**config.mk**
```make
export PLATFORM = asap7
export DESIGN_NAME = referee_router
export DESIGN_NICKNAME = d
export VERILOG_FILES = /design/src/rtl/referee_router.sv
export SDC_FILE = /design/constraint.sdc
export NUM_CORES = 1
export LEC_CHECK = 0
export BUFFER_PORTS_ARGS = -buffer_cell BUFx4_ASAP7_75t_R
export CAP_MARGIN = 20
export CORE_ASPECT_RATIO = 1.25
export CORE_MARGIN = 2
export CORE_UTILIZATION = 44
export CORNER = TC
export CTS_BUF_LIST = BUFx8_ASAP7_75t_R
export CTS_CLUSTER_DIAMETER = 50
export DETAILED_ROUTE_END_ITERATION = 10
export HOLD_SLACK_MARGIN = 10.0
export PLACE_DENSITY = 0.82
export SETUP_SLACK_MARGIN = 20.0
export SLEW_MARGIN = 20
export SYNTH_ARGS = -nofsm -noshare
export SYNTH_HDL_FRONTEND = slang
export SYNTH_SLANG_ARGS = --single-unit
```
**constraint.sdc**
```tcl
# times in ps, capacitances in fF
create_clock -name clk -period 210 [get_ports clk]
set_input_delay 10.5 -clock clk [delete_from_list [all_inputs] [get_ports clk]]
set_output_delay 10.5 -clock clk [all_outputs]
set_load 1 [all_outputs]
```
**src/rtl/referee_router.sv**
```systemverilog
`default_nettype none
// ============================================================================
// Module   : referee_router
// Purpose  : Moves words from one source FIFO into one of NUM_CH destination
//            FIFOs. The destination comes either from a header field in the
//            word (MODE 0) or from a round-robin pointer over the channels
//            that are not almost full (MODE 1). In MODE 0, words whose header
//            names a channel that does not exist are dropped and counted.
// Ports    : clk, reset           - clock, synchronous active-high reset
//            empty, data_in       - source FIFO status / read data (valid the
//                                   cycle after pop)
//            almost_full[NUM_CH]  - per-destination back-pressure
//            pop                  - source FIFO read strobe
//            push[NUM_CH]         - per-destination write strobe (one-hot/0)
//            data_out             - shared destination write data
//            err_dest             - one-cycle pulse per dropped word
//            drop_cnt             - saturating dropped-word counter
//            busy                 - a word is in flight or held
// Revision : 1.0 - initial release
// ============================================================================
module referee_router #(
   parameter int NUM_CH  = 4,
   parameter int DATA_W  = 12,
   parameter int SEL_LSB = 10,
   parameter int MODE    = 0
) (
   input  logic              clk,
   input  logic              reset,
   input  logic              empty,
   input  logic [DATA_W-1:0] data_in,
   input  logic [NUM_CH-1:0] almost_full,
   output logic              pop,
   output logic [NUM_CH-1:0] push,
   output logic [DATA_W-1:0] data_out,
   output logic              err_dest,
   output logic [7:0]        drop_cnt,
   output logic              busy
);

   localparam int SEL_W = $clog2(NUM_CH);

   logic              inflight_q,   inflight_d;
   logic              hold_valid_q, hold_valid_d;
   logic [DATA_W-1:0] hold_data_q,  hold_data_d;
   logic [SEL_W-1:0]  hold_dest_q,  hold_dest_d;
   logic [SEL_W-1:0]  rr_ptr_q,     rr_ptr_d;
   logic              err_dest_q,   err_dest_d;
   logic [7:0]        drop_cnt_q,   drop_cnt_d;

   logic [SEL_W-1:0]  sel_field;
   logic              bad_dest;
   logic              any_free;
   logic [SEL_W-1:0]  grant;
   logic [SEL_W-1:0]  route_dest;
   logic              fire;
   int                rr_idx;

   assign sel_field = data_in[SEL_LSB +: SEL_W];
   // Only header routing can name a channel that does not exist.
   assign bad_dest  = (MODE == 0) && (int'(sel_field) >= NUM_CH);

   // Round-robin search: first free channel at or above rr_ptr, wrapping.
   always_comb begin
      any_free = 1'b0;
      grant    = '0;
      rr_idx   = 0;
      for (int i = 0; i < NUM_CH; i++) begin
         rr_idx = (int'(rr_ptr_q) + i) % NUM_CH;
         if (!any_free && !almost_full[rr_idx]) begin
            any_free = 1'b1;
            grant    = SEL_W'(rr_idx);
         end
      end
   end

   always_comb begin
      if (MODE == 0) begin
         route_dest = hold_dest_q;
         fire       = !reset && hold_valid_q && !almost_full[hold_dest_q];
      end else begin
         route_dest = grant;
         fire       = !reset && hold_valid_q && any_free;
      end
   end

   // A new read is allowed only when nothing is outstanding and the hold
   // register is either empty or being emptied this cycle.
   assign pop = !reset && !empty && !inflight_q && (!hold_valid_q || fire);

   always_comb begin
      push = '0;
      if (fire) begin
         push[route_dest] = 1'b1;
      end
   end

   always_comb begin
      inflight_d   = pop;
      hold_valid_d = hold_valid_q;
      hold_data_d  = hold_data_q;
      hold_dest_d  = hold_dest_q;
      rr_ptr_d     = rr_ptr_q;
      err_dest_d   = 1'b0;
      drop_cnt_d   = drop_cnt_q;

      if (fire) begin
         hold_valid_d = 1'b0;
         if (MODE != 0) begin
            rr_ptr_d = SEL_W'((int'(grant) + 1) % NUM_CH);
         end
      end

      // Capture has priority over the clear so a same-edge refill sticks.
      if (inflight_q) begin
         if (bad_dest) begin
            err_dest_d = 1'b1;
            if (drop_cnt_q != 8'hFF) begin
               drop_cnt_d = drop_cnt_q + 8'd1;
            end
         end else begin
            hold_valid_d = 1'b1;
            hold_data_d  = data_in;
            hold_dest_d  = sel_field;
         end
      end
   end

   always_ff @(posedge clk) begin
      if (reset) begin
         inflight_q   <= 1'b0;
         hold_valid_q <= 1'b0;
         hold_data_q  <= '0;
         hold_dest_q  <= '0;
         rr_ptr_q     <= '0;
         err_dest_q   <= 1'b0;
         drop_cnt_q   <= 8'd0;
      end else begin
         inflight_q   <= inflight_d;
         hold_valid_q <= hold_valid_d;
         hold_data_q  <= hold_data_d;
         hold_dest_q  <= hold_dest_d;
         rr_ptr_q     <= rr_ptr_d;
         err_dest_q   <= err_dest_d;
         drop_cnt_q   <= drop_cnt_d;
      end
   end

   assign data_out = hold_data_q;
   assign err_dest = err_dest_q;
   assign drop_cnt = drop_cnt_q;
   assign busy     = inflight_q | hold_valid_q;

endmodule
`default_nettype wire
```
==> results of run 1 <==
layout by cell type, fill, tap and decap left out:
cell type | Yosys | layout
BUFx4f | 0 | 5
BUFx4 | 0 | 29
OR3x1 | 1 | 1
AO21x1 | 1 | 1
AND3x2 | 1 | 1
INVx2 | 1 | 2
DFFHQNx1 | 14 | 14
BUFx8 | 0 | 3
NOR3x1 | 1 | 1
AOI211x1 | 1 | 1
AND3x1 | 1 | 1
OA211x2 | 15 | 15
NOR2x1 | 2 | 2
AOI21x1 | 1 | 1
OR5x1 | 3 | 3
BUFx6f | 0 | 6
AND2x2 | 3 | 3
TIELOx1 | 1 | 9
BUFx3 | 0 | 10
INVx1 | 17 | 16
OR2x2 | 11 | 11
BUFx2 | 14 | 2
NAND2x2 | 0 | 1
power groups by stage:
stage                      Clock, W  Combinational [W]  Sequential [W]
after floorplan                   0          0.0000278       0.0000921
after global placement            0          0.0000510       0.0000917
after detailed placement          0          0.0000515       0.0000917
after CTS                 0.0000729          0.0000567       0.0000897
after global routing      0.0000759          0.0000607       0.0000899
final                     0.0000724          0.0000578       0.0000897
synth_stat cells, drive strengths merged (2+ instances only):
cell type,number,area share (%)
INV,18,7.7
OA211,15,17
BUF,14,9.9
DFFHQN,14,39
OR2,11,9.3
AND2,3,2.5
OR5,3,3.4
AND3,2,1.8
NOR2,2,1.7
sequential cells by signal, indices dropped and copies added (netlist names):
signal / cells
hold_valid_q: 1
data_out: 12
inflight_q: 1
worst max-delay path, stage by stage (launching register included):
cell and delay [ps]:
DFFHQNx1 61, AND3x2 36, NOR3x1 14, OA211x2 40, OA211x2 34, BUFx6f 18
layout make-up:
type                            instances  share of cell area [%]
Inverter                               18                    4.85
Tap cell                               38                    6.59
Tie cell                                9                    2.34
Clock buffer                            3                    3.12
Timing Repair Buffer                   52                    32.3
Multi-Input combinational cell         42                    26.5
Sequential cell                        14                    24.3
what timing repair did:
item                                   CTS  global route
setup buffers                            4             2
gates resized for setup                 14             1
endpoints found under the hold margin    1             0
setup endpoints to repair                7             9
pin swaps                                7             4
hold buffers                             2             0
final timing paths:
kind	start	end
hold reg to reg	data_out[1]	data_out[1]
setup reg to reg	data_out[10]	hold_valid_q
hold / removal	data_in[6]	data_out[6]
setup / recovery	data_out[10]	pop
through the flow:
step                worst slack, ps  TNS, ps  cells
floorplan                      11.3        0     97
global placement              -4.51    -4.51    165
detailed placement            -6.71    -6.71    165
CTS                           -50.1    -99.3    174
global route                  -52.1     -160    176
finish                        -46.5     -126    176
cell families after synthesis:
| group | share of synthesized area [%] |
|---|---|
| other | 0.423 |
| buffers and inverters | 17.6 |
| AOI/OAI and AO/OA | 20.6 |
| and+or+nand+nor | 22.0 |
| DFF | 39.4 |
layer usage:
layer	vias up	part of all wire [%]	routed length, µm
M5	0	5.7	17
M2	463	32	95
M3	82	45	133
M6	0	0	0
M1	370	-	-
M7	-	0	0
M4	20	17	51
==> impl_results.md, run 1 <==
- GPL Wtd Cong: 0.539
- Hold Path Class: input pin to flip-flop
- Multi-input logic area: 4.46 µm²
- Gr ovfl total: 0
- ANT cells: 0
- Core area: 21.9 µm²
- Status: complete, but fails checks
- Fin crit share: 122%
- # H-tree levels: 1
- Grt M2 use: 8.12%
- Die H: 9.42 µm
- Clock latency on the worst-skew pair: 43 ps
- Sequential share of power: 40.8%
- Flops & latches, synth: 14
- Max_cap viols: 0
- Switching power total: 0.0000481 W
- Share of layout cells above drive strength 1: 63.8%
- Die area: 78.6 µm²
- Register area: 4.08 µm²
- Clock Skew: 1.17 ps
- Fin. max-slew vios: 0
- CTS Buf Count: 3
- Synthesized area: 10.4 µm²
- Routed vias: 935
- R2R Setup Slk: 20 ps
- Critical Setup Path Class: flip-flop to output port
- Leakage: 18.1 nW
- Worst Tran Pin Value: 62.6 ps
- Mapped Cells: 89
- Root Driver: BUFx8
- Port Buffer Count: 36
- M4 Track Usage GR: 4.14%
- FMAX: 3.90 GHz
- DRT iter0 DRCs: 21
- CTS tree: done
- Sw frac: 21.9%
- Async SR Flop Fraction: 0%
- Crit. End Element: output port
- Tot GR Track Use: 4.64%
- Most used DFF post-synth: DFFHQNx1
- Peak VDD IR: 6.73 mV
- Post-Route WL: 298 µm
- Ys Warns: 1
- Vias in the first global route: 959
- Comb pwr share: 26.3%
- Crit path DAT: 246 ps
- Final Hold Slack: 15.4 ps
- Post-route core utilization: 76.9%
- Startpoint Class: flip-flop
- Clock network power share: 32.9%
- Largest net degree at the start of global routing: 14
- Starting density of the core: 47.3%
- Layout area overhead: 62.5%
- Residual DRC count: 0
- Buffer levels on the longest clock path: 2
- # setup viols final: 5
- Finished Cell Area: 16.8 µm²
- Final worst path period need: 256 ps
- Cell variety after synth: 18
- Worst rel slew slack: 80.4%
- Failing checks: negative setup slack
- Max FO, Critical Path: 3
- M3 Track Usage GR: 8.96%
- Mean Syn Cell Area: 0.116 µm²
- Most used routing layer: M3
- Row count: 19
- Int Power: 0.000172 W
- Vias/cell: 5.31
- Clk pin slew, worst setup/hold paths: 12 ps
- Die Wd: 8.34 µm
- HPWL Detailed: 233 µm
- Worst setup margin: -46.5 ps
- Seq/Total Area, Yosys: 39.4%
- Post-placement cell area: 15.2 µm²
- Routed WL per cell: 1.69 µm
- PD cells: 13100 mW/mm²
- Reg2reg path depth: 5
- Nets: 159
- DRT Pass-1 Iters: 3
- Final hold vios: 0
- Critical path required time: 200 ps
- WHS Path Cells: 3
- RSZ-0062 raised after global routing: true
- Tot Pwr: 0.000220 W
- First-pass GRT wire length: 466 µm
- Ports: 46
- Clock tree sinks: 14
- Fillers: 120
- Post-route ant nets: 0
Note: power is estimated with default switching activity, not from simulation.
==> run 2: changes to the inputs <==
CELL_PAD_IN_SITES_DETAIL_PLACEMENT = 1   (was not set)
CELL_PAD_IN_SITES_GLOBAL_PLACEMENT = 1   (was not set)
CORE_UTILIZATION = 33   (was 44)
PLACE_DENSITY = not set   (was 0.82)
PLACE_DENSITY_LB_ADDON = 0.1   (was not set)
==> run 2 against run 1 <==
  * The flow still finishes with violations (negative setup slack)
  * Largest cell class unchanged
  * Worst hold slack got worse by 3.0 ps
  * Power grew 10%
  * Critical endpoint unchanged
  * Final cell count increased by 5.1%
  * Wire length rose by 8.1%
  * Design area is 3.1% higher
  * Utilization down 17 points
  * Critical path depth stayed put
  * Non-clock buffer count up 2
==> impl_results.md, run 2 (same netlist as run 1, synthesis figures left out) <==
- Finished Cell Area: 17.4 µm²
- HPWL Detailed: 237 µm
- FMAX: 3.83 GHz
- Core area: 29.2 µm²
- Routed WL per cell: 1.74 µm
- Root Driver: BUFx8
- Share of layout cells above drive strength 1: 63.8%
- Crit path depth: 5
- # H-tree levels: 1
- Max FFs per register: 12
- Post-placement cell area: 15.3 µm²
- Reg2reg path depth: 6
- M3 Routed Length: 158 µm
- CTS Buf Count: 3
- CTS tree: done
- # setup viols final: 5
- Worst Tran Pin Value: 64.6 ps
- Final hold vios: 0
- GPL Wtd Cong: 0.506
- RSZ-0062 raised after global routing: true
- Crit path DAT: 251 ps
- Nets: 161
- Row count: 22
- DRT Pass-1 Iters: 2
- Pre-CTS setup slack: -7.70 ps
- CP startpoint: data_out[11]
- Startpoint Class: flip-flop
- Largest net degree at the start of global routing: 17
- Clk pin slew, worst setup/hold paths: 13 ps
- WHS Path Cells: 3
- Detailed-routed wire length on M4: 36 µm
- Fillers: 243
- Clock latency on the worst-skew pair: 43 ps
- Post-route ant nets: 0
- Worst rel slew slack: 79.8%
- Hold EP: data_out[6]
- Gr ovfl total: 0
- Most Frequent Cell on Critical Path: OA211x2
- First-pass GRT wire length: 492 µm
- Min-delay src: data_in[6]
- Fin crit share: 124%
- Starting density of the core: 35.5%
- Clock Skew: 1.05 ps
- Die H: 10.3 µm
- Buffer levels on the longest clock path: 2
- ANT cells: 0
- Commonest non-fill, non-tap cell in the layout: BUFx4
- Die Wd: 9.01 µm
- CP delay by family, top: compound AO/OA/AOI/OAI gates
- Worst-path cell chain: AND3x2 -> NOR3x1 -> OA211x2 -> OA211x2 -> BUFx6f
- PD cells: 14000 mW/mm²
- Layout area overhead: 67.6%
- Worst reg2reg endpoint: hold_valid_q
- Die area: 92.4 µm²
- Ports: 46
- Failing checks: negative setup slack
- Port Buffer Count: 36
- Hold Path Class: input pin to flip-flop
- Buf/Inv on CP: 1
- Fin. max-slew vios: 0
- Max incr delay on CP: 62 ps
- Commonest non-fill, non-tap cells in the layout: BUFx4, INVx1, OA211x2, DFFHQNx1
- Max_cap viols: 0
- Worst flop-to-flop path startpoint: data_out[11]
- Worst setup margin: -51.1 ps
- Critical Setup Path Class: flip-flop to output port
- Routed vias: 941
- Max FO, Critical Path: 4
- R2R Setup Slk: 4 ps
- DRT iter0 DRCs: 17
- Tot GR Track Use: 4.23%
- Slowest cell on crit path: DFFHQNx1
- Residual DRC count: 0
- Final worst path period need: 261 ps
- Vias/cell: 5.09
- Clock tree sinks: 14
- Peak VDD IR: 6.98 mV
- DR top layer: M5
- Total negative slack: -128 ps
- Crit. End Element: output port
- Leakage: 18.6 nW
- DRT M2 WL: 104 µm
- Vias in the first global route: 963
- Status: complete, but fails checks
- Post-Route WL: 322 µm
- Critical path required time: 200 ps
==> run 2: per-layer routing <==
metal  track usage (%)  vias up
M7                   0        -
M6                   0        0
M5                2.23        0
M4                2.96       30
M3                8.36       60
M2                7.21      476
M1                   -      375
==> run 2: what timing repair did <==
| item | in CTS | in global routing |
|---|---|---|
| pin swaps | 6 | 3 |
| setup buffers | 4 | 4 |
| hold buffers | 2 | 0 |
| setup endpoints to repair | 8 | 9 |
| endpoints found under the hold margin | 1 | 0 |
| gates resized for setup | 16 | 1 |
==> run 2: report_power, final <==
part | internal [W] | switching (W)
Combinational | 0.0000384 | 0.0000222
Sequential | 0.0000870 | 0.00000246
Clock | 0.0000643 | 0.0000276
==> run 2: per-stage QoR <==
step | power, W | hold slack, ps | instances | util [%]
after floorplan | 0.000120 | 34.4 | 97 | -
after global placement | 0.000143 | 38.4 | 171 | 52.5
after detailed placement | 0.000143 | 38.7 | 171 | 52.5
after CTS | 0.000240 | 12.5 | 181 | 58.0
after global routing | 0.000249 | 11.9 | 185 | 59.4
final | 0.000242 | 12.5 | 185 | 59.4
==> run 2: how the worst max path moves through the flow <==
stage / end / slack, ps
floorplan: pop / 11
global placement: pop / -5
detailed placement: pop / -8
CTS: pop / -53
global route: pop / -57
finish: pop / -51
==> run 2: tightest hold or removal path, stage by stage <==
cell and delay (ps):
BUFx4 21, AO21x1 19, AND2x2 18
==> run 2: area by class of cell <==
type,instances,area (µm²),area share [%]
tap,44,1.28,7.39
multi-input combinational,42,4.40,25.4
sequential,14,4.08,23.5
inverter,18,0.816,4.71
tie,9,0.394,2.27
clock buffer,4,0.700,4.03
timing repair buffer,54,5.67,32.7
==> run 3: changes to the inputs <==
SKIP_LAST_GASP = 1   (was not set)
==> run 3 against run 2 <==
  * The run still ends with negative setup slack unresolved
  * Wire length up 0.31%
  * Utilization decreased by 0.40 points
  * Sequential cell count did not move
  * Power down 0.50%
  * First-iteration DRC count up 24%
  * Global-route usage is essentially flat
  * Via count is 0.53% higher
  * Die area did not move
  * Worst setup slack better by 0.28 ps
  * Clock power about the same
  * Sequential power about the same
  * Critical endpoint unchanged
  * Largest cell class unchanged
  * Largest power group unchanged
==> impl_results.md, run 3 (same netlist as run 1, synthesis figures left out) <==
- Status: complete, but fails checks
- Failing checks: negative setup slack
- CTS Buf Count: 3
- Worst setup margin: -50.8 ps
- Post-Route WL: 323 µm
- First-pass GRT wire length: 490 µm
- HPWL Detailed: 237 µm
- Post-route ant nets: 0
- Startpoint Class: flip-flop
- DRT Pass-1 Iters: 3
- Largest net degree at the start of global routing: 17
- Starting density of the core: 35.5%
- PD cells: 14000 mW/mm²
- Row count: 22
- Clock latency on the worst-skew pair: 43 ps
- Commonest non-fill, non-tap cell in the layout: BUFx4
- Critical Setup Path Class: flip-flop to output port
- Final worst path period need: 261 ps
- Max FFs per register: 12
- Fin. max-slew vios: 0
- # setup viols final: 6
- Peak VDD IR: 7.00 mV
- Pre-CTS setup slack: -7.70 ps
- Crit. End Element: output port
- # H-tree levels: 1
- Worst rel slew slack: 78.9%
- DRT iter0 DRCs: 21
- Critical path required time: 200 ps
- Vias/cell: 5.11
- Routed WL per cell: 1.75 µm
- Commonest non-fill, non-tap cells in the layout: BUFx4, INVx1, OA211x2, DFFHQNx1, BUFx3
- Fin crit share: 124%
- Total negative slack: -135 ps
- Die area: 92.4 µm²
- Fillers: 242
- Max_cap viols: 0
- Clock tree sinks: 14
- Worst Tran Pin Value: 67.5 ps
- Vias in the first global route: 965
- RSZ-0062 raised after global routing: true
- Die H: 10.3 µm
- Share of layout cells above drive strength 1: 63.8%
- FMAX: 3.83 GHz
- Clk pin slew, worst setup/hold paths: 13 ps
- Tot GR Track Use: 4.22%
- Buffer levels on the longest clock path: 2
- Port Buffer Count: 36
- Ports: 46
- Clock Skew: 1.06 ps
- Max FO, Critical Path: 4
- Final hold vios: 0
- Nets: 161
- Hold Path Class: input pin to flip-flop
- Root Driver: BUFx8
- ANT cells: 0
- GPL Wtd Cong: 0.506
- Die Wd: 9.01 µm
- Residual DRC count: 0
- Crit path DAT: 250 ps
- CTS tree: done
- Layout area overhead: 66.5%
- Leakage: 18.3 nW
- Routed vias: 946
- Core area: 29.2 µm²
- Gr ovfl total: 0
==> run 3: changes by cell type in the layout (fill, tap and decap cells not counted) <==
cell    before  now
BUFx4       29   31
BUFx3       11   12
BUFx4f       5    4
BUFx6f       7    5
==> run 3: stage by stage <==
step | instances | power (W) | instance area, µm² | utilization (%) | hold WS (ps)
after CTS | 181 | 0.000239 | 16.8 | 57.6 | 12.5
after detailed placement | 171 | 0.000143 | 15.3 | 52.5 | 38.7
after global routing | 185 | 0.000248 | 17.2 | 59.0 | 11.8
after global placement | 171 | 0.000143 | 15.3 | 52.5 | 38.4
final | 185 | 0.000241 | 17.2 | 59.0 | 12.5
after floorplan | 97 | 0.000120 | 10.7 | - | 34.4
==> run 3: power by group <==
group / total [W] / internal, W / switching, W
clock network: 0.0000917 / 0.0000643 / 0.0000275
registers: 0.0000895 / 0.0000871 / 0.00000247
logic: 0.0000596 / 0.0000376 / 0.0000220
total: 0.000241 / 0.000189 / 0.0000520
==> run 3: worst max-delay path, cell delays in order (launching register included) <==
cell and delay, ps:
DFFHQNx1 62, AND3x2 37, NOR3x1 14, OA211x2 40, OA211x2 34, BUFx6f 18
==> run 3: worst paths after layout <==
| path | start | to | slack [ps] | cells past startpoint |
|---|---|---|---|---|
| min | data_in[6] | data_out[6] | 13 | 3 |
| max | data_out[11] | pop | -51 | 5 |
| max reg2reg | data_out[11] | hold_valid_q | 3 | 6 |
| min reg2reg | data_out[4] | data_out[4] | 76 | 2 |
==> run 3: per-layer routing <==
layer | GRT usage (%) | wire length, µm | part of all wire, %
M2 | 6.89 | 101 | 31
M3 | 8.33 | 160 | 50
M4 | 3.23 | 38 | 12
M5 | 2.27 | 22 | 6.8
M6 | 0 | 0 | 0
M7 | 0 | 0 | 0
==> run 3: area by class of cell <==
cell class | count | area (µm²) | share of cell area, %
Multi-Input combinational cell | 42 | 4.40 | 25.5
Sequential cell | 14 | 4.08 | 23.7
Inverter | 18 | 0.816 | 4.74
Tie cell | 9 | 0.394 | 2.28
Clock buffer | 4 | 0.700 | 4.06
Timing Repair Buffer | 54 | 5.55 | 32.2
Tap cell | 44 | 1.28 | 7.44
==> run 3: timing repair <==
action                                  CTS  global route
hold buffers                              2             0
cloned                                    0             0
hold endpoints to repair                  1             0
endpoints found under the setup margin    8             9
gates resized for setup                  10             3
pin swaps                                 6             3
setup buffers                             4             4
